This run uses the IHP SG13G2 PDK with a modified .lib file. The gates' delay, capacitance and power values were changed, so the results differ from those of the original IHP SG13G2. The other PDK files (.lef, .gds, wire RC) are unchanged.

### config.mk
export PLATFORM = ihp-sg13g2
export DESIGN_NAME = multicycle_cpu
export DESIGN_NICKNAME = d
export VERILOG_FILES = /design/src/rtl/cpu_pkg.sv /design/src/rtl/cpu_regfile.sv /design/src/rtl/multicycle_cpu.sv
export SDC_FILE = /design/constraint.sdc
export NUM_CORES = 1
export LEC_CHECK = 0
export ABC_AREA = 1
export BUFFER_PORTS_ARGS = -buffer_cell sg13g2_buf_4
export CAP_MARGIN = 25
export CORE_MARGIN = 18
export CORE_UTILIZATION = 39
export CTS_CLUSTER_DIAMETER = 120
export DETAILED_ROUTE_END_ITERATION = 10
export GPL_TIMING_DRIVEN = 1
export LIB_FILES = /design/modified/sg13g2_stdcell_typ_1p20V_25C.lib
export PLACE_DENSITY_LB_ADDON = 0.3
export RECOVER_POWER = 100
export SLEW_MARGIN = 25
export SYNTH_ARGS = -nofsm -noshare
export SYNTH_HDL_FRONTEND = slang
export SYNTH_SLANG_ARGS = --single-unit
### constraint.sdc
create_clock -name Clk_O -period 2.11 [get_ports Clk_O]
set_clock_uncertainty 0.1 [all_clocks]
set_input_delay 0.3165 -clock Clk_O [delete_from_list [all_inputs] [get_ports Clk_O]]
set_output_delay 0.3165 -clock Clk_O [all_outputs]
set_load 0.005 [all_outputs]
### src/rtl/cpu_pkg.sv
// Shared definitions for the multicycle load/store core: sequencer states,
// opcodes and instruction field extraction.
package cpu_pkg;

  typedef enum logic [2:0] {
    S_IDLE   = 3'd0,
    S_FETCH  = 3'd1,
    S_DECODE = 3'd2,
    S_EXEC   = 3'd3,
    S_MEM    = 3'd4,
    S_WB     = 3'd5
  } cpu_state_e;

  localparam logic [1:0] OP_ADD = 2'b00;
  localparam logic [1:0] OP_LD  = 2'b01;
  localparam logic [1:0] OP_ST  = 2'b10;
  localparam logic [1:0] OP_BEQ = 2'b11;

  // Helpers operate on a zero-extended instruction word; callers narrow the result.
  localparam int unsigned FIELD_W = 32;

  function automatic logic [FIELD_W-1:0] f_mask(input int unsigned raw);
    return (FIELD_W'(1) << raw) - FIELD_W'(1);
  endfunction

  function automatic logic [1:0] f_op(input logic [FIELD_W-1:0] ir, input int unsigned raw);
    logic [FIELD_W-1:0] t;
    t = ir >> (3 * raw);
    return t[1:0];
  endfunction

  function automatic logic [FIELD_W-1:0] f_rs(input logic [FIELD_W-1:0] ir, input int unsigned raw);
    return (ir >> (2 * raw)) & f_mask(raw);
  endfunction

  function automatic logic [FIELD_W-1:0] f_rt(input logic [FIELD_W-1:0] ir, input int unsigned raw);
    return (ir >> raw) & f_mask(raw);
  endfunction

  function automatic logic [FIELD_W-1:0] f_rd(input logic [FIELD_W-1:0] ir, input int unsigned raw);
    return ir & f_mask(raw);
  endfunction

  function automatic logic [FIELD_W-1:0] f_simm(input logic [FIELD_W-1:0] ir, input int unsigned raw);
    logic [FIELD_W-1:0] v;
    logic [FIELD_W-1:0] t;
    v = ir & f_mask(raw);
    t = ir >> (raw - 1);
    if (t[0]) v = v | ~f_mask(raw);
    return v;
  endfunction

endpackage

### src/rtl/cpu_regfile.sv
// Register file: two combinational read ports, one synchronous write port,
// optional hard-wired zero register.
module cpu_regfile #(
  parameter int unsigned DATA_W     = 8,
  parameter int unsigned REG_ADDR_W = 2,
  parameter int unsigned ZERO_REG   = 0
) (
  input  logic                  clk,
  input  logic                  rst,
  input  logic [REG_ADDR_W-1:0] raddr_a,
  input  logic [REG_ADDR_W-1:0] raddr_b,
  output logic [DATA_W-1:0]     rdata_a,
  output logic [DATA_W-1:0]     rdata_b,
  input  logic                  we,
  input  logic [REG_ADDR_W-1:0] waddr,
  input  logic [DATA_W-1:0]     wdata
);

  localparam int unsigned NUM_REGS = 2 ** REG_ADDR_W;

  logic [DATA_W-1:0] regs [NUM_REGS];

  always_ff @(posedge clk or posedge rst) begin
    if (rst) begin
      for (int i = 0; i < NUM_REGS; i++) regs[i] <= '0;
    end else if (we && !((ZERO_REG != 0) && (waddr == '0))) begin
      regs[waddr] <= wdata;
    end
  end

  assign rdata_a = ((ZERO_REG != 0) && (raddr_a == '0)) ? '0 : regs[raddr_a];
  assign rdata_b = ((ZERO_REG != 0) && (raddr_b == '0)) ? '0 : regs[raddr_b];

endmodule

### src/rtl/multicycle_cpu.sv
// Multi-cycle load/store core with req/ack instruction and data ports,
// single-step control, retire counter and write-back debug strobe.
module multicycle_cpu
  import cpu_pkg::*;
#(
  parameter  int unsigned DATA_W     = 8,
  parameter  int unsigned REG_ADDR_W = 2,
  parameter  int unsigned PC_W       = 8,
  parameter  int unsigned CNT_W      = 16,
  parameter  int unsigned ZERO_REG   = 0,
  localparam int unsigned INSTR_W    = 2 + 3 * REG_ADDR_W
) (
  input  logic                  Clk_O,
  input  logic                  Reset,
  input  logic                  run_en,
  input  logic                  step_mode,
  input  logic                  step,
  output logic                  imem_req,
  output logic [PC_W-1:0]       imem_addr,
  input  logic                  imem_ack,
  input  logic [INSTR_W-1:0]    imem_rdata,
  output logic                  dmem_req,
  output logic                  dmem_we,
  output logic [DATA_W-1:0]     dmem_addr,
  output logic [DATA_W-1:0]     dmem_wdata,
  input  logic                  dmem_ack,
  input  logic [DATA_W-1:0]     dmem_rdata,
  output logic [PC_W-1:0]       pc,
  output logic [2:0]            state,
  output logic                  wb_valid,
  output logic [REG_ADDR_W-1:0] wb_reg,
  output logic [DATA_W-1:0]     wb_data,
  output logic [CNT_W-1:0]      retired
);

  cpu_state_e state_q, state_d;

  logic [INSTR_W-1:0]    ir_q;
  logic [DATA_W-1:0]     a_q, b_q, rd_a, rd_b;
  logic [1:0]            op;
  logic [REG_ADDR_W-1:0] rs, rt, rd;
  logic [DATA_W-1:0]     simm_d, alu_sum, eff_addr;
  logic [PC_W-1:0]       simm_p, pc_inc, br_target, pc_d;
  logic                  retire;

  assign op     = f_op(FIELD_W'(ir_q), REG_ADDR_W);
  assign rs     = REG_ADDR_W'(f_rs(FIELD_W'(ir_q), REG_ADDR_W));
  assign rt     = REG_ADDR_W'(f_rt(FIELD_W'(ir_q), REG_ADDR_W));
  assign rd     = REG_ADDR_W'(f_rd(FIELD_W'(ir_q), REG_ADDR_W));
  assign simm_d = DATA_W'(f_simm(FIELD_W'(ir_q), REG_ADDR_W));
  assign simm_p = PC_W'(f_simm(FIELD_W'(ir_q), REG_ADDR_W));

  assign alu_sum   = a_q + b_q;
  assign eff_addr  = a_q + simm_d;
  assign pc_inc    = pc + PC_W'(1);
  assign br_target = pc_inc + simm_p;

  assign imem_addr = pc;
  assign state     = state_q;

  cpu_regfile #(
    .DATA_W     (DATA_W),
    .REG_ADDR_W (REG_ADDR_W),
    .ZERO_REG   (ZERO_REG)
  ) u_regfile (
    .clk     (Clk_O),
    .rst     (Reset),
    .raddr_a (rs),
    .raddr_b (rt),
    .rdata_a (rd_a),
    .rdata_b (rd_b),
    .we      (state_q == S_WB),
    .waddr   (wb_reg),
    .wdata   (wb_data)
  );

  always_ff @(posedge Clk_O or posedge Reset) begin
    if (Reset) state_q <= S_IDLE;
    else       state_q <= state_d;
  end

  // Sequencer next state plus pc update and retire decision.
  always_comb begin
    state_d = state_q;
    pc_d    = pc;
    retire  = 1'b0;
    case (state_q)
      S_IDLE:   if (run_en && (!step_mode || step)) state_d = S_FETCH;
      S_FETCH:  if (imem_ack) state_d = S_DECODE;
      S_DECODE: state_d = S_EXEC;
      S_EXEC: begin
        case (op)
          OP_ADD:       state_d = S_WB;
          OP_LD, OP_ST: state_d = S_MEM;
          default: begin
            state_d = S_IDLE;
            pc_d    = (a_q == b_q) ? br_target : pc_inc;
            retire  = 1'b1;
          end
        endcase
      end
      S_MEM: begin
        if (dmem_ack) begin
          if (op == OP_LD) begin
            state_d = S_WB;
          end else begin
            state_d = S_IDLE;
            pc_d    = pc_inc;
            retire  = 1'b1;
          end
        end
      end
      S_WB: begin
        state_d = S_IDLE;
        pc_d    = pc_inc;
        retire  = 1'b1;
      end
      default: state_d = S_IDLE;
    endcase
  end

  // Datapath and registered port outputs; request strobes follow the next state.
  always_ff @(posedge Clk_O or posedge Reset) begin
    if (Reset) begin
      ir_q       <= '0;
      a_q        <= '0;
      b_q        <= '0;
      pc         <= '0;
      retired    <= '0;
      imem_req   <= 1'b0;
      dmem_req   <= 1'b0;
      dmem_we    <= 1'b0;
      dmem_addr  <= '0;
      dmem_wdata <= '0;
      wb_valid   <= 1'b0;
      wb_reg     <= '0;
      wb_data    <= '0;
    end else begin
      imem_req <= (state_d == S_FETCH);
      dmem_req <= (state_d == S_MEM);
      dmem_we  <= (state_d == S_MEM) && (op == OP_ST);
      wb_valid <= (state_d == S_WB);
      pc       <= pc_d;
      if (retire) retired <= retired + CNT_W'(1);
      if ((state_q == S_FETCH) && imem_ack) ir_q <= imem_rdata;
      if (state_q == S_DECODE) begin
        a_q <= rd_a;
        b_q <= rd_b;
      end
      if ((state_q == S_EXEC) && ((op == OP_LD) || (op == OP_ST))) begin
        dmem_addr  <= eff_addr;
        dmem_wdata <= b_q;
      end
      if (state_d == S_WB) begin
        wb_reg  <= (op == OP_ADD) ? rd : rt;
        wb_data <= (state_q == S_EXEC) ? alu_sum : dmem_rdata;
      end
    end
  end

endmodule

### ihp-sg13g2_excerpts/config.mk
# Some lines of ihp-sg13g2/config.mk
# A value set with ?= is a default, which the design's own settings replace.
export DONT_USE_CELLS += \
sg13g2_lgcp_1 \
sg13g2_sighold \
sg13g2_slgcp_1 \
sg13g2_dfrbp_2
export IO_PLACER_V ?= Metal2
export IO_PLACER_H ?= Metal3
export CORE_MARGIN ?= 17.5
export PLACE_DENSITY ?= 0.65
export MIN_ROUTING_LAYER    ?= Metal2
export MAX_ROUTING_LAYER    ?= Metal5
### ihp-sg13g2_excerpts/tech.lef
# Some lines of ihp-sg13g2/lef/sg13g2_tech.lef
LAYER Metal2
  TYPE ROUTING ;
  DIRECTION VERTICAL ;
  PITCH 0.48 ;
  WIDTH 0.20 ;
END Metal2
LAYER Metal3
  TYPE ROUTING ;
  DIRECTION HORIZONTAL ;
  PITCH 0.42 ;
  WIDTH 0.20 ;
END Metal3
LAYER Metal4
  TYPE ROUTING ;
  DIRECTION VERTICAL ;
  PITCH 0.48 ;
  WIDTH 0.20 ;
END Metal4
LAYER Metal5
  TYPE ROUTING ;
  DIRECTION HORIZONTAL ;
  PITCH 0.42 ;
  WIDTH 0.20 ;
END Metal5
# Some lines of ihp-sg13g2/lef/sg13g2_stdcell.lef
SITE CoreSite
  CLASS CORE ;
  SIZE 0.48 BY 3.78 ;
END CoreSite
### ihp-sg13g2_excerpts/setRC.tcl
# Some lines of ihp-sg13g2/setRC.tcl
# kohm/um and pF/um, for estimates until the routed wires are extracted.
set_layer_rc -layer Metal2 -resistance 2.53519E-03 -capacitance 1.69121E-04
set_layer_rc -layer Metal3 -resistance 1.54329E-03 -capacitance 1.82832E-04
set_layer_rc -layer Metal4 -resistance 6.31424E-04 -capacitance 1.66454E-04
set_layer_rc -layer Metal5 -resistance 6.84051E-04 -capacitance 8.57431E-05
set_wire_rc -signal -resistance 2.07259E-03 -capacitance 1.73072E-04
set_wire_rc -clock -resistance 2.48603E-03 -capacitance 1.44812E-04
### ihp-sg13g2_excerpts/modified/cells.lib
/* modified .lib: these are not the original PDK's values */
/* Excerpt of the modified library that the flow read. It holds, for a selection of cell families,
   the type with the most instances after synthesis of run 1. Some cells of the worst setup path
   after layout of run 1 are included. Delay tables are given for some arcs of that path, cut to the
   rows and columns near its slews and loads. Where several tables fit an arc's edges, the slowest
   sets its delay; tables that set no delay on this path are left out. Further tables are examples,
   with their first few index points only. Other cells, attributes and tables are omitted. */
/* /design/modified/sg13g2_stdcell_typ_1p20V_25C.lib (modified) */
library (sg13g2_stdcell_typ_1p20V_25C) {
  delay_model : table_lookup;
  capacitive_load_unit (1,pf);
  leakage_power_unit : "1pW";
  time_unit : "1ns";
  voltage_unit : "1V";
  nom_voltage : 1.2;
  power_lut_template (POWER_7x7ds1) {
    variable_1 : input_transition_time;
    variable_2 : total_output_net_capacitance;
  }
  lu_table_template (TIMING_DELAY_7x7ds1) {
    variable_1 : input_net_transition;
    variable_2 : total_output_net_capacitance;
  }
  power_lut_template (passive_POWER_7x1ds1) {
    variable_1 : input_transition_time;
  }
  cell (sg13g2_a21oi_1) {
    area : 9.072;
    cell_leakage_power : 80.1339;
    pin (Y) {
      direction : "output";
      function : "!((A1*A2)+B1)";
      timing () {
        related_pin : "B1";
        timing_sense : negative_unate;
        timing_type : combinational;
        when : "(A1 * !A2)";
        cell_rise (TIMING_DELAY_7x7ds1) {
          index_1 ("0.0186, 0.0966, 0.174");
          index_2 ("0.0234, 0.039");
          values ( \
            "0.177882, 0.26846", \
            "0.213119, 0.303945", \
            "0.246723, 0.338496" \
          );
        }
      }
      internal_power () {
        related_pin : "B1";
        rise_power (POWER_7x7ds1) {
          index_1 ("0.0186, 0.0966, 0.174");
          index_2 ("0.001, 0.0234");
          values ( \
            "0.00332922, 0.00399347", \
            "0.00324097, 0.00362402", \
            "0.00346959, 0.00351037" \
          );
        }
      }
    }
    pin (A1) {
      direction : "input";
      capacitance : 0.00286322;
    }
    pin (A2) {
      direction : "input";
      capacitance : 0.00289702;
    }
    pin (B1) {
      direction : "input";
      capacitance : 0.00273438;
    }
  }
  cell (sg13g2_and2_1) {
    area : 9.072;
    cell_leakage_power : 71.5572;
    pin (X) {
      direction : "output";
      function : "(A*B)";
      timing () {
        related_pin : "A";
        timing_sense : positive_unate;
        timing_type : combinational;
        cell_rise (TIMING_DELAY_7x7ds1) {
          index_1 ("0.0186, 0.0966, 0.174");
          index_2 ("0.001, 0.0234, 0.039");
          values ( \
            "0.0722643, 0.147239, 0.194876", \
            "0.107351, 0.183387, 0.23094", \
            "0.130376, 0.207313, 0.255112" \
          );
        }
      }
    }
    pin (A) {
      direction : "input";
      capacitance : 0.00292394;
    }
    pin (B) {
      direction : "input";
      capacitance : 0.00291654;
    }
  }
  cell (sg13g2_buf_1) {
    area : 7.2576;
    cell_leakage_power : 77.2219;
    pin (X) {
      direction : "output";
      function : "A";
      timing () {
        related_pin : "A";
        timing_sense : positive_unate;
        timing_type : combinational;
        cell_rise (TIMING_DELAY_7x7ds1) {
          index_1 ("0.0186, 0.0966");
          index_2 ("0.001, 0.0234");
          values ( \
            "0.0442338, 0.10263", \
            "0.0738471, 0.132813" \
          );
        }
      }
    }
    pin (A) {
      direction : "input";
      capacitance : 0.00258026;
    }
  }
  cell (sg13g2_dfrbpq_1) {
    area : 48.9888;
    cell_leakage_power : 342.046;
    pin (Q) {
      direction : "output";
      function : "IQ";
      timing () {
        related_pin : "CLK";
        timing_sense : non_unate;
        timing_type : rising_edge;
        cell_fall (TIMING_DELAY_7x7ds1) {
          index_1 ("0.0186, 0.0966, 0.174");
          index_2 ("0.0234, 0.039");
          values ( \
            "0.184024, 0.214483", \
            "0.217231, 0.247811", \
            "0.239454, 0.270001" \
          );
        }
      }
    }
    pin (CLK) {
      direction : "input";
      capacitance : 0.00268659;
      internal_power () {
        rise_power (passive_POWER_7x1ds1) {
          index_1 ("0.0186, 0.0966, 0.174");
          values ( \
            "0.0163493, 0.0157775, 0.0158166" \
          );
        }
      }
    }
    pin (D) {
      direction : "input";
      capacitance : 0.00137703;
    }
    pin (RESET_B) {
      direction : "input";
      capacitance : 0.00493406;
    }
    ff (IQ,IQN) {
      clear : "RESET_B'";
      clocked_on : "CLK";
      next_state : "D";
    }
  }
  cell (sg13g2_inv_1) {
    area : 5.4432;
    cell_leakage_power : 56.7029;
    pin (Y) {
      direction : "output";
      function : "!(A)";
      timing () {
        related_pin : "A";
        timing_sense : negative_unate;
        timing_type : combinational;
        cell_fall (TIMING_DELAY_7x7ds1) {
          index_1 ("0.0186, 0.0966, 0.174");
          index_2 ("0.001, 0.0234");
          values ( \
            "0.0141175, 0.0512252", \
            "0.0281758, 0.0836735", \
            "0.0357888, 0.107845" \
          );
        }
      }
    }
    pin (A) {
      direction : "input";
      capacitance : 0.00272408;
    }
  }
  cell (sg13g2_mux2_1) {
    area : 18.144;
    cell_leakage_power : 128.096;
    pin (X) {
      direction : "output";
      function : "(!S*A0)+(S*A1)";
      timing () {
        related_pin : "A0";
        timing_sense : positive_unate;
        timing_type : combinational;
        cell_rise (TIMING_DELAY_7x7ds1) {
          index_1 ("0.0186, 0.0966, 0.174");
          index_2 ("0.001, 0.0234, 0.039");
          values ( \
            "0.0521009, 0.0986729, 0.127947", \
            "0.0755211, 0.122313, 0.15165", \
            "0.0914583, 0.138839, 0.16827" \
          );
        }
      }
    }
    pin (A0) {
      direction : "input";
      capacitance : 0.00300299;
    }
    pin (A1) {
      direction : "input";
      capacitance : 0.00311538;
    }
    pin (S) {
      direction : "input";
      capacitance : 0.00545433;
    }
  }
  cell (sg13g2_nand2_1) {
    area : 7.2576;
    cell_leakage_power : 73.9335;
    pin (Y) {
      direction : "output";
      function : "!(A*B)";
      internal_power () {
        related_pin : "B";
        rise_power (POWER_7x7ds1) {
          index_1 ("0.0186, 0.0966");
          index_2 ("0.001, 0.0234, 0.039");
          values ( \
            "0.00210997, 0.00226955, 0.00224286", \
            "0.00194495, 0.00212231, 0.00212793" \
          );
        }
      }
    }
    pin (A) {
      direction : "input";
      capacitance : 0.00352083;
    }
    pin (B) {
      direction : "input";
      capacitance : 0.00363331;
    }
  }
  cell (sg13g2_nand2_2) {
    area : 10.8864;
    pin (Y) {
      direction : "output";
      function : "!(A*B)";
      timing () {
        related_pin : "A";
        timing_sense : negative_unate;
        timing_type : combinational;
        cell_fall (TIMING_DELAY_7x7ds1) {
          index_1 ("0.0186, 0.0966, 0.174, 0.3294");
          index_2 ("0.001, 0.0468");
          values ( \
            "0.0294245, 0.136196", \
            "0.0515841, 0.180078", \
            "0.064087, 0.218194", \
            "0.0809156, 0.278162" \
          );
        }
      }
    }
    pin (A) {
      direction : "input";
      capacitance : 0.00682178;
    }
    pin (B) {
      direction : "input";
      capacitance : 0.00697002;
    }
  }
  cell (sg13g2_nor2_1) {
    area : 7.2576;
    cell_leakage_power : 46.4372;
    pin (Y) {
      direction : "output";
      function : "!(A+B)";
      timing () {
        related_pin : "A";
        timing_sense : negative_unate;
        timing_type : combinational;
        cell_rise (TIMING_DELAY_7x7ds1) {
          index_1 ("0.0186, 0.0966");
          index_2 ("0.001, 0.0234");
          values ( \
            "0.0453037, 0.18675", \
            "0.0708594, 0.220363" \
          );
        }
      }
    }
    pin (A) {
      direction : "input";
      capacitance : 0.00282783;
    }
    pin (B) {
      direction : "input";
      capacitance : 0.00271473;
    }
  }
  cell (sg13g2_nor3_1) {
    area : 9.072;
    pin (Y) {
      direction : "output";
      function : "!(A+B+C)";
      timing () {
        related_pin : "C";
        timing_sense : negative_unate;
        timing_type : combinational;
        cell_fall (TIMING_DELAY_7x7ds1) {
          index_1 ("0.0186, 0.0966");
          index_2 ("0.001, 0.0234, 0.039");
          values ( \
            "0.0257732, 0.0791716, 0.115033", \
            "0.0512173, 0.128998, 0.168131" \
          );
        }
      }
    }
    pin (A) {
      direction : "input";
      capacitance : 0.00280021;
    }
    pin (B) {
      direction : "input";
      capacitance : 0.0028107;
    }
    pin (C) {
      direction : "input";
      capacitance : 0.00269585;
    }
  }
  cell (sg13g2_o21ai_1) {
    area : 9.072;
    cell_leakage_power : 54.4552;
    pin (Y) {
      direction : "output";
      function : "!((A1+A2)*B1)";
      timing () {
        related_pin : "A1";
        timing_sense : negative_unate;
        timing_type : combinational;
        cell_rise (TIMING_DELAY_7x7ds1) {
          index_1 ("0.0186, 0.0966");
          index_2 ("0.001, 0.0234, 0.039");
          values ( \
            "0.0855571, 0.286243, 0.42366", \
            "0.122046, 0.327721, 0.4655" \
          );
        }
      }
    }
    pin (A1) {
      direction : "input";
      capacitance : 0.00451788;
    }
    pin (A2) {
      direction : "input";
      capacitance : 0.0044764;
    }
    pin (B1) {
      direction : "input";
      capacitance : 0.0043009;
    }
  }
  cell (sg13g2_or2_1) {
    area : 9.072;
    cell_leakage_power : 64.3412;
    pin (X) {
      direction : "output";
      function : "(A+B)";
      timing () {
        related_pin : "A";
        timing_sense : positive_unate;
        timing_type : combinational;
        cell_rise (TIMING_DELAY_7x7ds1) {
          index_1 ("0.0186, 0.0966");
          index_2 ("0.001, 0.0234, 0.039");
          values ( \
            "0.0434024, 0.0942026, 0.127646", \
            "0.0720184, 0.123222, 0.156706" \
          );
        }
      }
    }
    pin (A) {
      direction : "input";
      capacitance : 0.00291312;
    }
    pin (B) {
      direction : "input";
      capacitance : 0.0027106;
    }
  }
  cell (sg13g2_xnor2_1) {
    area : 14.5152;
    cell_leakage_power : 183.081;
    pin (Y) {
      direction : "output";
      function : "!(A^B)";
      timing () {
        related_pin : "B";
        timing_sense : positive_unate;
        timing_type : combinational;
        when : "A";
        cell_fall (TIMING_DELAY_7x7ds1) {
          index_1 ("0.0186, 0.0966, 0.174");
          index_2 ("0.001, 0.0234");
          values ( \
            "0.0884861, 0.200724", \
            "0.127868, 0.243074", \
            "0.15344, 0.270069" \
          );
        }
      }
    }
    pin (A) {
      direction : "input";
      capacitance : 0.00550935;
    }
    pin (B) {
      direction : "input";
      capacitance : 0.00498654;
    }
  }
}
# results with the modified .lib
== After elaboration in Yosys (flattened, before gate mapping) ==
Index checks and enable logic that the tools add are counted.

* $add $sub $neg: 5
* Magnitude comparators: 4
* Eq/ne operators: 14
* Muxes and demuxes: 27
* Bitwise gates (word level): 3
* Reduce and logical (&&, ||, !) cells: 14

{| class="wikitable"
|+ Operators by type and width
! cell !! number
|-
| 2-to-1 mux 8 bit || 11
|-
| binary-select mux 8 bit (select 2 bit) || 2
|-
| bitwise mux 32 bit || 1
|-
| adder 8 bit || 3
|-
| case mux 8 bit (3 select lines) || 1
|-
| adder 16 x 1 -> 16 bit (second input constant) || 1
|-
| demux 8 bit (select 2 bit) || 1
|-
| case mux 3 bit (5 select lines) || 1
|-
| equality test 3 bit (second input constant) || 4
|-
| 2-to-1 mux 3 bit || 4
|-
| greater-or-equal comparator 3 bit (second input constant) || 3
|-
| NOT 2 -> 3 bit || 3
|-
| adder 8 x 1 -> 8 bit (second input constant) || 1
|-
| equality test 8 bit || 1
|-
| equality test 3 x 1 -> 1 bit (second input constant) || 2
|-
| equality test 3 x 2 -> 1 bit (second input constant) || 2
|-
| != test 2 bit (second input constant) || 3
|-
| case mux 3 bit (2 select lines) || 1
|-
| logical AND 1 bit || 5
|-
| AND reduction 4 bit || 1
|-
| zero test 3 bit || 1
|-
| less-than comparator 3 x 1 -> 1 bit (second input constant) || 1
|-
| 2-to-1 mux 1 bit || 3
|-
| case mux 1 bit (3 select lines) || 1
|-
| other kinds (9) || 10
|}

* Bits in registers: 113
* Input bits: 23
* Output and inout bits: 65
* Word-level logic and storage cells: 85

== Logic depth before layout (Yosys ltp) ==
Gate-level depths: netlist of run 1.

* Depth after elaboration: 7
* Gate-level depth with buffers: 18
* Depth with buffers taken out: 18

== Hierarchy ==
From an unflattened synthesis of run 1, not the netlist that was laid out.

* Cells, all modules: 711
* Area total of the unflattened synthesis: 11230.9 µm²

{| class="wikitable"
|+ By module, submodules not included
! module !! times used !! cells an instance !! area an instance (µm²) !! seq. area each (µm²)
|-
| multicycle_cpu || 1 || 513 || 7821.7 || 3968.1
|-
| cpu_regfile || 1 || 198 || 3409.3 || 1567.6
|}

== Worst setup path before layout of run 1 ==
No wires, ideal clock.

* Path type: register -> register
* From: reg retired[1]
* To: reg retired[15]
* Setup time: 0.110 ns
* Arrival: 1.302 ns
* Required time: 1.900 ns
* Setup slack: 0.598 ns
* Cell stages (with the launch flop): 13
* Buffers on the path: 0
* Period minus slack after synthesis: 1.512 ns
* Cells stage by stage: dfrbpq_1 > nand3_1 > nor3_2 > nand2_2 > nor2_2 > nand2_2 > nor2b_2 > nand4_1 > nor2b_2 > nand2_2 > nor2b_2 > nand2_2 > xnor2_1

* Word-level cells in the longest chain between the ends: 1

{| class="wikitable"
|+ Ends and longest elaborated chain
! element !! line !! text
|-
| start: declaration || multicycle_cpu.sv:33 || <nowiki>output logic [CNT_W-1:0] retired</nowiki>
|-
| start signal: assignment || multicycle_cpu.sv:144 || <nowiki>if (retire) retired <= retired + CNT_W'(1);</nowiki>
|-
| adder 16 x 1 -> 16 bit || multicycle_cpu.sv:144 ||
|}

Every way passes these cells.
A chain may end at the register's enable or synchronous reset.

== Worst setup path in the final report of run 1 ==
* From: reg state_q[0] (netlist: state[0])
* To: reg retired[15]

* Word-level cells in the longest chain between the ends: 2
* Elaborated cells between the ends (all ways): 4
* Classes of those cells: eq/ne: 3; mux: 1

{| class="wikitable"
|+ Ends and longest elaborated chain
! element !! line !! text
|-
| start: declaration || multicycle_cpu.sv:36 || <nowiki>cpu_state_e state_q, state_d;</nowiki>
|-
| start signal: assignment || multicycle_cpu.sv:79 || <nowiki>else state_q <= state_d;</nowiki>
|-
| equality test 3 bit / equality test 3 x 2 -> 1 bit (equally long branches) || multicycle_cpu.sv:87 || <nowiki>case (state_q)</nowiki>
|-
| case mux 1 bit (3 select lines) * || multicycle_cpu.sv:87 ||
|}

Mark *: on every way between the ends. The rest lies on a longest branch, timed or not.

== Cells and area after synthesis of run 1, for the excerpt's cell types ==
{| class="wikitable"
|+ Instances and area
! library cell !! number !! area (µm²)
|-
| nand2_1 || 115 || 834.6
|-
| dfrbpq_1 || 113 || 5535.7
|-
| nor2_1 || 101 || 733.0
|-
| a21oi_1 || 92 || 834.6
|-
| inv_1 || 64 || 348.4
|-
| o21ai_1 || 51 || 462.7
|-
| buf_1 || 34 || 246.8
|-
| xnor2_1 || 23 || 333.8
|-
| mux2_1 || 11 || 199.6
|-
| nor3_1 || 9 || 81.6
|-
| nand2_2 || 8 || 87.1
|-
| and2_1 || 3 || 27.2
|-
| or2_1 || 1 || 9.1
|-
| other types (17) || 89 || 977.5
|-
| all cells || 714 || 10711.8
|}

== Slew, load and delay along the final worst setup path of run 1 ==
Extracted parasitics: loads include the wires, and delays are computed at the effective capacitance, not at the whole load.

* Path type: register -> register
* Launch clock arrival: 0.3412 ns

{| class="wikitable"
|+ Arc by arc
! library cell !! arc !! transitions !! input wire delay (ns) !! slew at the input (ns) !! fanout !! output load (pF) !! cell delay (ns)
|-
| dfrbpq_1 || CLK to Q || rise to fall || 0.0000 || 0.0204 || 6 || 0.0252 || 0.1881
|-
| inv_1 || A to Y || fall to rise || 0.0003 || 0.0730 || 4 || 0.0168 || 0.0645
|-
| nor3_1 || C to Y || rise to fall || 0.0001 || 0.0594 || 3 || 0.0101 || 0.0658
|-
| inv_1 || A to Y || fall to rise || 0.0001 || 0.0574 || 8 || 0.0528 || 0.1332
|-
| nor2_1 || B to Y || rise to fall || 0.0001 || 0.1547 || 2 || 0.0096 || 0.0949
|-
| nor2_1 || A to Y || fall to rise || 0.0001 || 0.0659 || 2 || 0.0076 || 0.1039
|-
| inv_1 || A to Y || rise to fall || 0.0001 || 0.0880 || 3 || 0.0104 || 0.0490
|-
| a21oi_1 || B1 to Y || fall to rise || 0.0001 || 0.0357 || 6 || 0.0262 || 0.2013
|-
| nand4_1 || A to Y || rise to fall || 0.0004 || 0.2352 || 2 || 0.0116 || 0.2260
|-
| nor2b_2 || A to Y || fall to rise || 0.0001 || 0.1941 || 2 || 0.0114 || 0.1127
|-
| nand2_2 || A to Y || rise to fall || 0.0001 || 0.0950 || 2 || 0.0092 || 0.0741
|-
| nor2b_2 || A to Y || fall to rise || 0.0001 || 0.0540 || 3 || 0.0173 || 0.0982
|-
| nand2_2 || A to Y || rise to fall || 0.0002 || 0.0977 || 1 || 0.0068 || 0.0680
|-
| xnor2_1 || B to Y || fall to fall || 0.0001 || 0.0482 || 1 || 0.0018 || 0.1075
|}

* Arrival: 1.9301 ns
* Required time: 2.2468 ns
* Setup slack: 0.3167 ns

# results with the modified .lib
==> impl_metrics.env, run 1 <==
export IMPL_cts_tree="done"
export IMPL_initial_core_util=0.3991
export IMPL_required_ns=2.25
export IMPL_cts_num_sinks=113
export IMPL_slowest_delay_ns=0.23
export IMPL_fin_cells=891
export IMPL_dp_cells=825
export IMPL_vias_per_cell=5.658
export IMPL_criticalPathCategory="register to register"
export IMPL_whs_path_depth=3
export IMPL_clk_path_buf_depth=3
export IMPL_area_growth_pct=28.00
export IMPL_slew_viol_final=0
export IMPL_synth_top_area_frac=0.5168
export IMPL_hold_viol=0
export IMPL_clk_pin_slew_ns=0.02
export IMPL_gr_usage_metal4=0
export IMPL_top_register="u_regfile.regs"
export IMPL_setup_tns_ns=0
export IMPL_gr_usage_metal3=0.1242
export IMPL_syn_area_um2=10710
export IMPL_drc=0
export IMPL_min_period_ns=1.793
export IMPL_cap_violations=0
export IMPL_synth_commonest_cells="nand2_1, dfrbpq_1, nor2_1, a21oi_1, inv_1"
export IMPL_dr_pass1_iters=4
export IMPL_dpl_hpwl_um=16550
export IMPL_cp_data_arrival_time_ns=1.93
export IMPL_synth_most_common_cell="nand2_1"
export IMPL_routedWlPerCell_um=23.76
export IMPL_worst_pin_slew_ns=0.2980
export IMPL_ff2ff_path_depth=13
export IMPL_crit_buf_inv=3
export IMPL_largest_register_ffs=32
export IMPL_post_cts_setup_buffer_count=0
export IMPL_grtUsageTotal=0.07092
export IMPL_path_common_cell="inv_1"
export IMPL_grt_metal2_usage=0.1634
export IMPL_grt_pass1_vias=5261
export IMPL_portBuffers=87
export IMPL_crit_path_start_kind="register"
export IMPL_max_freq_mhz=557.6
export IMPL_synth_nets=737
export IMPL_grt_max_degree=17
export IMPL_synth_distinct_cells=30
export IMPL_post_route_period_util=0.8499
export IMPL_metal4_length_um=133
export IMPL_final_antenna_net_count=0
export IMPL_core_area_um2=26840
export IMPL_slew_headroom=0.8812
export IMPL_clk_latency_ns=0.34
export IMPL_drive_above_1_share=0.1033
export IMPL_cts_root_buf="buf_8"
export IMPL_num_vias=5041
export IMPL_ios=88
export IMPL_rows=43
export IMPL_path_cells="inv_1, nor3_1, inv_1, nor2_1, nor2_1, inv_1, a21oi_1, nand4_1, nor2b_2, nand2_2, nor2b_2, nand2_2, xnor2_1"
export IMPL_die_area_um2=40700
export IMPL_die_h_um=201.7
export IMPL_drt_iter0_drc=241
export IMPL_die_w_um=201.7
export IMPL_cts_htree_levels=5
export IMPL_p_per_area_nw_per_um2=1164
export IMPL_synth_area_leaders="dfrbpq_1, nand2_1, a21oi_1"
export IMPL_gp_congestion=0.5169
export IMPL_cp_slowest_cell="nand4_1"
export IMPL_grt_pass1_wl_um=33830
export IMPL_nFillCells=1533
export IMPL_syn_avg_cell_area_um2=15.00
export IMPL_yosys_warnings=1
export IMPL_cpLargestDelayFamily="simple AND/OR/NAND/NOR gates"
export IMPL_taps=0
export IMPL_postSynthCellCount=714
export IMPL_ys_ff_latch=113
export IMPL_drv_fanout=1
export IMPL_power_leakage_nw=526.3
export IMPL_overflow=0
export IMPL_ys_flop_type="dfrbpq_1"
export IMPL_num_antenna_cells=0
export IMPL_outcome="complete, but fails checks"
export IMPL_yosysTopAreaCell="dfrbpq_1"
export IMPL_setup_viol=0
export IMPL_cp_depth=13
export IMPL_nNetsFinal=901
export IMPL_hold_class="input pin to register"
export IMPL_seq_area_frac_synth=0.5168
export IMPL_rsz0062_at_grt="false"
export IMPL_failed_checks="max-fanout violations"
export IMPL_crit_path_end_kind="register"
export IMPL_cp_max_fo=8
export IMPL_ir_drop_v=0.02758
export IMPL_cts_made_buffers=49
export IMPL_metal3_length_um=10160
export IMPL_metal2_length_um=10880
export IMPL_reg_top3="u_regfile.regs (32), retired (16)"
export IMPL_grt_busiest_layer="Metal2"
export IMPL_antenna_found_initial=0
export IMPL_routed_wirelength_um=21170
metal layers:
layer	share of wire	up-vias
Metal5	0	-
Metal4	0.0063	0
Metal3	0.48	39
Metal2	0.51	2264
Metal1	-	2738
per-stage QoR:
stage                     power, mW  setup WS [ns]  cell area, µm²  utilization  hold WS (ns)
after floorplan               9.078         0.1916           10710            -        0.1451
after global placement        10.74         0.3694           12140       0.4523        0.1509
after detailed placement      10.77         0.3145           12140       0.4523        0.1520
after CTS                     16.28         0.4018           13730       0.5114      0.004702
after global routing          16.61         0.1145           13710       0.5109       0.01029
final                         15.96         0.3167           13710       0.5109       0.05212
report_power, final:
group,switching (mW),internal (mW)
combinational,1.75,2.28
clock,0.904,4.56
sequential,0.443,6.03
total,3.09,12.9
cell type report:
| type | count | area [µm²] | share of cell area |
|---|---|---|---|
| Multi-Input combinational cell | 496 | 4487 | 0.3272 |
| Clock buffer | 49 | 1504 | 0.1097 |
| Sequential cell | 113 | 5536 | 0.4037 |
| Clock inverter | 15 | 81.65 | 0.005955 |
| Timing Repair Buffer | 150 | 1731 | 0.1262 |
| Inverter | 68 | 372.0 | 0.02713 |
worst register-to-register path, delay by kind of cell (launching register included):
family          cells  stage delay, ns
compound gates      1            0.20
xor+xnor            1            0.11
buf+inv             3            0.24
flops               1            0.19
simple gates        8            0.84
repair_timing:
item / CTS / global route
endpoints found under the hold margin: 0 / 2
gates resized for setup: 0 / 0
hold buffers: 0 / 2
worst paths after layout:
kind / startpoint / slack [ns] / endpoint
setup / recovery: state[0] / 0.32 / retired[15]
hold / removal: imem_rdata[2] / 0.05 / ir_q[2]
setup reg to reg: state[0] / 0.32 / retired[15]
hold reg to reg: dmem_wdata[6] / 0.15 / dmem_wdata[6]
max in group asynchronous: Reset / 1.01 / u_regfile.regs[9]
min in group asynchronous: Reset / 0.26 / u_regfile.regs[14]
cells in the final DEF (no fill, tap or decap), drive strengths merged:
cell / synthesis / layout
a21oi: 93 / 93
dlygate4sd2: 0 / 65
mux2: 11 / 11
nor3: 12 / 12
nand3: 6 / 6
and2: 3 / 3
nand3b: 3 / 3
buf: 37 / 132
or2: 1 / 1
nand2: 123 / 123
dlygate4sd3: 0 / 2
o21ai: 51 / 51
a221oi: 2 / 2
nand4: 2 / 2
inv: 68 / 83
nor4: 2 / 2
a21o: 2 / 2
nand2b: 12 / 12
xor2: 8 / 8
xnor2: 23 / 23
nor2: 107 / 107
a22oi: 11 / 11
dfrbpq: 113 / 113
nor2b: 24 / 24
cell families (layout without fill, tap and decap cells):
kind of cell,Yosys count,after routing,synth area share
AO/OA/AOI/OAI,159,159,0.1387
XOR/XNOR,31,31,0.04201
buffers and inverters,105,282,0.06182
flip-flops,113,113,0.5168
multiplexers,11,11,0.01863
AND/OR/NAND/NOR,295,295,0.2221
Power figures use the tool's default switching activity.
==> run 2, diff against run 1 <==
==> constraint.sdc (replaced) <==
create_clock -name Clk_O -period 1.6 [get_ports Clk_O]
set_clock_uncertainty 0.1 [all_clocks]
set_input_delay 0.24 -clock Clk_O [delete_from_list [all_inputs] [get_ports Clk_O]]
set_output_delay 0.24 -clock Clk_O [all_outputs]
set_load 0.005 [all_outputs]
# results with the modified .lib
==> run 2 against run 1 <==
Compared with the run above:
- the run ends with max-fanout violations, negative setup slack unresolved
- via count grew 4.9%
- sequential power grew 31%
- worst hold slack lost 0.012 ns
- non-clock buffer count grew 62
- first-iteration DRC count shrank 16%
- sequential share of layout area shrank 1.9 points
- clock power grew 32%
- wire length grew 6.5%
- global-route usage grew 0.33 points
- combinational power grew 51%
- die area is the same
- flip-flop and latch count is the same
- critical endpoint unchanged
- largest cell class unchanged
- largest power group unchanged
- highest routed layer is now Metal5
==> impl_metrics.env, run 2 (synthesis gave the netlist of run 1 again) <==
export IMPL_outcome="complete, but fails checks"
export IMPL_failed_checks="max-fanout violations, negative setup slack"
export IMPL_setup_slack_ns=-0.01063
export IMPL_top_register="u_regfile.regs"
export IMPL_layout_commonest_cell="nand2_1"
export IMPL_holdWs_ns=0.03964
export IMPL_ff2ff_path_depth=12
export IMPL_cts_htree_levels=5
export IMPL_worst_pin_slew_ns=0.2329
export IMPL_clk_latency_ns=0.34
export IMPL_die_w_um=201.7
export IMPL_clk_pin_slew_ns=0.02
export IMPL_power_leakage_nw=507.7
export IMPL_cpLargestDelayFamily="simple AND/OR/NAND/NOR gates"
export IMPL_cp_max_fo=3
export IMPL_overflow=0
export IMPL_dr_pass1_iters=4
export IMPL_taps=0
export IMPL_grtUsageTotal=0.07420
export IMPL_rsz0062_at_grt="true"
export IMPL_initial_core_util=0.3991
export IMPL_r2r_start="retired[0]"
export IMPL_cts_made_buffers=49
export IMPL_metal2_length_um=11590
export IMPL_multi_input_area_um2=4601
export IMPL_die_area_um2=40700
export IMPL_drt_iter0_drc=202
export IMPL_crit_buf_inv=0
export IMPL_dpl_hpwl_um=17070
export IMPL_portBuffers=87
export IMPL_slew_headroom=0.9071
export IMPL_drv_fanout=1
export IMPL_largest_register_ffs=32
export IMPL_final_antenna_net_count=0
export IMPL_antenna_found_initial=0
export IMPL_num_vias=5289
export IMPL_metal4_length_um=532
export IMPL_gp_congestion=0.5079
export IMPL_area_growth_pct=34.50
export IMPL_cts_tree="done"
export IMPL_nFillCells=1515
export IMPL_drc=0
export IMPL_clk_path_buf_depth=3
export IMPL_grt_max_degree=17
export IMPL_cap_violations=0
export IMPL_metal3_length_um=10380
export IMPL_crit_path_start_kind="register"
export IMPL_r2r_end="retired[15]"
export IMPL_path_common_cell="nand2_2"
export IMPL_min_period_ns=1.611
export IMPL_layout_common_cells="nand2_1, dfrbpq_1, buf_1"
export IMPL_reg_top3="u_regfile.regs (32), retired (16)"
export IMPL_setup_viol=1
export IMPL_cp_data_arrival_time_ns=1.74
export IMPL_min_from="dmem_rdata[4]"
export IMPL_nNetsFinal=963
export IMPL_cts_num_sinks=113
export IMPL_ir_drop_v=0.04345
export IMPL_cp_slowest_cell="nand4_1"
export IMPL_slowest_delay_ns=0.18
export IMPL_whs_path_depth=3
export IMPL_regArea_um2=5538
export IMPL_p_per_area_nw_per_um2=1514
export IMPL_core_area_um2=26840
export IMPL_max_freq_mhz=620.9
export IMPL_criticalPathCategory="register to register"
export IMPL_num_antenna_cells=0
export IMPL_ff2ff_setup_slack_ns=-0.01
export IMPL_post_place_ws_ns=-0.01975
export IMPL_grt_pass1_vias=5411
export IMPL_holdPathEnd="wb_data[4]"
export IMPL_path_cells="nand3_1, nor3_2, nand2_2, nor2_2, nand2_2, nor2b_2, nand4_1, nor2b_2, nand2_2, nor2b_2, nand2_2, xnor2_1"
export IMPL_grt_pass1_wl_um=34980
export IMPL_hold_class="input pin to register"
export IMPL_ios=88
export IMPL_rows=43
export IMPL_required_ns=1.73
export IMPL_die_h_um=201.7
export IMPL_post_route_period_util=1.007
export IMPL_routedWlPerCell_um=23.65
export IMPL_slew_viol_final=0
export IMPL_vias_per_cell=5.550
export IMPL_cts_root_buf="buf_8"
export IMPL_routed_wirelength_um=22540
export IMPL_drive_above_1_share=0.1396
export IMPL_crit_path_end_kind="register"
export IMPL_hold_viol=0
export IMPL_worstSetupStartpoint="retired[0]"
run 2: cell types whose count changed in the layout (fill, tap and decap cells not counted), sizes merged:
cell / before / now
buf: 132 / 186
dlygate4sd3: 2 / 12
dlygate4sd2: 65 / 63
run 2: timing repair:
| item | CTS | global route |
|---|---|---|
| hold buffers | 11 | 1 |
| cloned | 0 | 0 |
| pin swaps | 2 | 10 |
| resized for setup | 3 | 26 |
| setup buffers | 1 | 13 |
| endpoints found under the setup margin | 8 | 26 |
| endpoints found under the hold margin | 11 | 1 |
run 2: report_power, final:
group / internal (mW) / total, mW / switching, mW
Combinational: 3.55 / 6.09 / 2.55
Clock: 6.01 / 7.22 / 1.21
Sequential: 7.95 / 8.49 / 0.543
Total: 17.5 / 21.8 / 4.30
run 2: worst min-delay path: stages:
cell     delay [ns]
buf_4          0.05
a21oi_1        0.07
a22oi_1        0.07
run 2: area by class of cell:
| type | instances | share of cell area |
|---|---|---|
| Sequential cell | 113 | 0.3843 |
| Clock buffer | 49 | 0.1044 |
| Inverter | 68 | 0.02632 |
| Clock inverter | 15 | 0.005667 |
| Multi-Input combinational cell | 496 | 0.3194 |
| Timing Repair Buffer | 212 | 0.1599 |
run 2: worst max path at each step:
stage,endpoint,slack [ns],cells after the start
finish,retired[15],-0.01,12
global route,retired[15],-0.09,12
CTS,retired[4],-0.01,9
detailed placement,imem_addr[2],-0.02,13
global placement,imem_addr[2],-0.001,13
floorplan,retired[15],0.09,12
run 2: layer usage:
metal | vias up | part of all wire | GRT usage
Metal5 | - | 0.0020 | 0
Metal4 | 2 | 0.024 | 0
Metal3 | 62 | 0.46 | 0.1261
Metal2 | 2368 | 0.51 | 0.1760
Metal1 | 2857 | - | -
run 2: through the flow:
| stage | cell area [µm²] | power, mW | TNS [ns] | std cells | utilization |
|---|---|---|---|---|---|
| floorplan | 10710 | 11.96 | 0 | 714 | - |
| global placement | 12430 | 14.41 | -0.001094 | 863 | 0.4632 |
| detailed placement | 12430 | 14.45 | -0.06524 | 863 | 0.4632 |
| CTS | 14220 | 21.82 | -0.03022 | 939 | 0.5298 |
| global route | 14410 | 22.67 | -0.4078 | 953 | 0.5368 |
| finish | 14410 | 21.81 | -0.01063 | 953 | 0.5368 |
==> run 3, diff against run 2 <==
--- a/config.mk
+++ b/config.mk
@@ -15,7 +15,7 @@
 export GPL_TIMING_DRIVEN = 1
 export LIB_FILES = /design/modified/sg13g2_stdcell_typ_1p20V_25C.lib
 export PLACE_DENSITY_LB_ADDON = 0.3
-export RECOVER_POWER = 100
+export RECOVER_POWER = 25
 export SLEW_MARGIN = 25
 export SYNTH_ARGS = -nofsm -noshare
 export SYNTH_HDL_FRONTEND = slang
# results with the modified .lib
==> run 3 against run 2 <==
Compared with the run above:
- largest power group unchanged
- die area unchanged
- combinational power increased by 3.4%
- non-clock buffer count unchanged
- largest cell class unchanged
- the flow still finishes with violations (max-fanout violations, negative setup slack)
- highest routed layer is now Metal4
- wire length decreased by 0.20%
- count of clock-buffer cells in the layout unchanged
- clock power about the same
- cell area increased by 0.10%
- first-iteration DRC count increased by 10%
- total power increased by 1.2%
- critical path depth unchanged
==> impl_metrics.env, run 3 (synthesis gave the netlist of run 1 again) <==
export IMPL_taps=0
export IMPL_dp_cells=863
export IMPL_clk_path_buf_depth=3
export IMPL_ir_drop_v=0.04348
export IMPL_path_cells="nand3_1, nor3_2, nand2_2, nor2_2, nand2_2, nor2b_2, nand4_1, nor2b_2, nand2_2, nor2b_2, nand2_2, xnor2_1"
export IMPL_final_antenna_net_count=0
export IMPL_grt_max_degree=17
export IMPL_slowest_delay_ns=0.18
export IMPL_nNetsFinal=963
export IMPL_nFillCells=1511
export IMPL_max_freq_mhz=623.1
export IMPL_core_area_um2=26840
export IMPL_area_growth_pct=34.64
export IMPL_failed_checks="max-fanout violations, negative setup slack"
export IMPL_vias_per_cell=5.518
export IMPL_hold_viol=0
export IMPL_grt_pass1_vias=5411
export IMPL_regArea_um2=5541
export IMPL_die_h_um=201.7
export IMPL_grtUsageTotal=0.07420
export IMPL_combPwrFrac=0.285
export IMPL_cp_max_fo=3
export IMPL_portBuffers=87
export IMPL_num_antenna_cells=0
export IMPL_die_area_um2=40700
export IMPL_crit_path_start_kind="register"
export IMPL_multi_input_area_um2=4605
export IMPL_routed_wirelength_um=22490
export IMPL_cp_data_arrival_time_ns=1.74
export IMPL_cts_htree_levels=5
export IMPL_crit_path_end_kind="register"
export IMPL_power_leakage_nw=514.5
export IMPL_layout_commonest_cell="nand2_1"
export IMPL_cpLargestDelayFamily="simple AND/OR/NAND/NOR gates"
export IMPL_cap_violations=0
export IMPL_num_vias=5259
export IMPL_power_switching_mw=4.359
export IMPL_ios=88
export IMPL_rsz0062_at_grt="true"
export IMPL_routedWlPerCell_um=23.60
export IMPL_outcome="complete, but fails checks"
export IMPL_overflow=0
export IMPL_cp_slowest_cell="nand4_1"
export IMPL_antenna_found_initial=0
export IMPL_drt_iter0_drc=223
export IMPL_die_w_um=201.7
export IMPL_cts_root_buf="buf_8"
export IMPL_top_register="u_regfile.regs"
export IMPL_post_route_period_util=1.003
export IMPL_slew_headroom=0.9035
export IMPL_worst_pin_slew_ns=0.2421
export IMPL_reg_top3="u_regfile.regs (32), retired (16)"
export IMPL_initial_core_util=0.3991
export IMPL_drv_fanout=1
export IMPL_hold_class="input pin to register"
export IMPL_layout_common_cells="nand2_1, dfrbpq_1, buf_1"
export IMPL_seqPwrFrac=0.387
export IMPL_rows=43
export IMPL_clk_pin_slew_ns=0.02
export IMPL_path_common_cell="nand2_2"
export IMPL_total_power_mw=22.07
export IMPL_min_period_ns=1.605
export IMPL_largest_register_ffs=32
export IMPL_gp_congestion=0.5079
export IMPL_p_per_area_nw_per_um2=1530
export IMPL_p_int_mw=17.71
export IMPL_holdWs_ns=0.03923
export IMPL_clk_latency_ns=0.34
export IMPL_cts_tree="done"
export IMPL_dr_pass1_iters=4
export IMPL_fin_cells=953
export IMPL_cts_made_buffers=49
export IMPL_grt_pass1_wl_um=34980
export IMPL_required_ns=1.73
export IMPL_dpl_hpwl_um=17070
export IMPL_power_frac_clock=0.327
export IMPL_criticalPathCategory="register to register"
export IMPL_setup_slack_ns=-0.004978
export IMPL_setup_viol=1
export IMPL_drc=0
export IMPL_netSwitchingFraction=0.1975
export IMPL_cts_num_sinks=113
export IMPL_drive_above_1_share=0.2120
export IMPL_slew_viol_final=0
export IMPL_crit_buf_inv=0
[run 3: changes by cell type in the layout (fill, tap and decap cells not counted)]
cell           previous run  this run
dlygate4sd2_1            63         1
inv_2                     5         6
nor2_2                    9        10
inv_1                    78        77
dfrbpq_2                  1         3
nor2_1                   98        97
dfrbpq_1                112       110
buf_4                    26        88
buf_2                     6         9
buf_1                   105       102
[run 3: repair_timing]
action	4_1_cts	5_1_grt
pin swaps	2	10
endpoints found under the hold margin	11	1
setup buffers	1	13
hold buffers	11	1
gates resized for setup	3	26
endpoints found under the setup margin	8	26
[run 3: path summary, 6_finish.rpt]
kind,start,endpoint,cells after the start,slack (ns)
max,retired[0],retired[15],12,-0.005
min in group asynchronous,Reset,retired[1],3,0.28
min reg2reg,dmem_wdata[0],dmem_wdata[0],1,0.15
max reg2reg,retired[0],retired[15],12,-0.005
max in group asynchronous,Reset,u_regfile.regs[29],4,0.81
min,dmem_rdata[4],wb_data[4],3,0.04
[run 3: layer usage]
layer / vias up / GRT usage / wire (µm)
Metal1: 2858 / - / -
Metal2: 2327 / 0.1760 / 11470
Metal3: 74 / 0.1261 / 10460
Metal5: - / 0 / 0
Metal4: 0 / 0 / 559
[run 3: through the flow]
step | util | TNS, ns | instance area (µm²) | setup WS (ns)
after detailed placement | 0.4632 | -0.06524 | 12430 | -0.01975
after CTS | 0.5298 | -0.03022 | 14220 | -0.01225
after global placement | 0.4632 | -0.001094 | 12430 | -0.001094
final | 0.5374 | -0.004978 | 14420 | -0.004978
after floorplan | - | 0 | 10710 | 0.08803
after global routing | 0.5374 | -0.3067 | 14420 | -0.08525
[run 3: final cells by class]
| class | instances | share of cell area |
|---|---|---|
| sequential | 113 | 0.3842 |
| multi-input combinational | 496 | 0.3193 |
| timing repair buffer | 212 | 0.1601 |
| clock buffer | 49 | 0.1043 |
| inverter | 68 | 0.02642 |
| clock inverter | 15 | 0.005661 |
[run 3: power groups by stage]
stage	logic (mW)	registers (mW)	clock network (mW)
floorplan	3.55	8.41	0
global placement	5.83	8.58	0
detailed placement	5.86	8.59	0
CTS	6.00	8.56	7.26
global route	6.84	8.66	7.43
finish	6.30	8.55	7.22
[run 3: tightest hold or removal path: cells and delay by family]
family | cells | cell delay [ns]
AO/OA/AOI/OAI | 2 | 0.14
buffers and inverters | 1 | 0.05
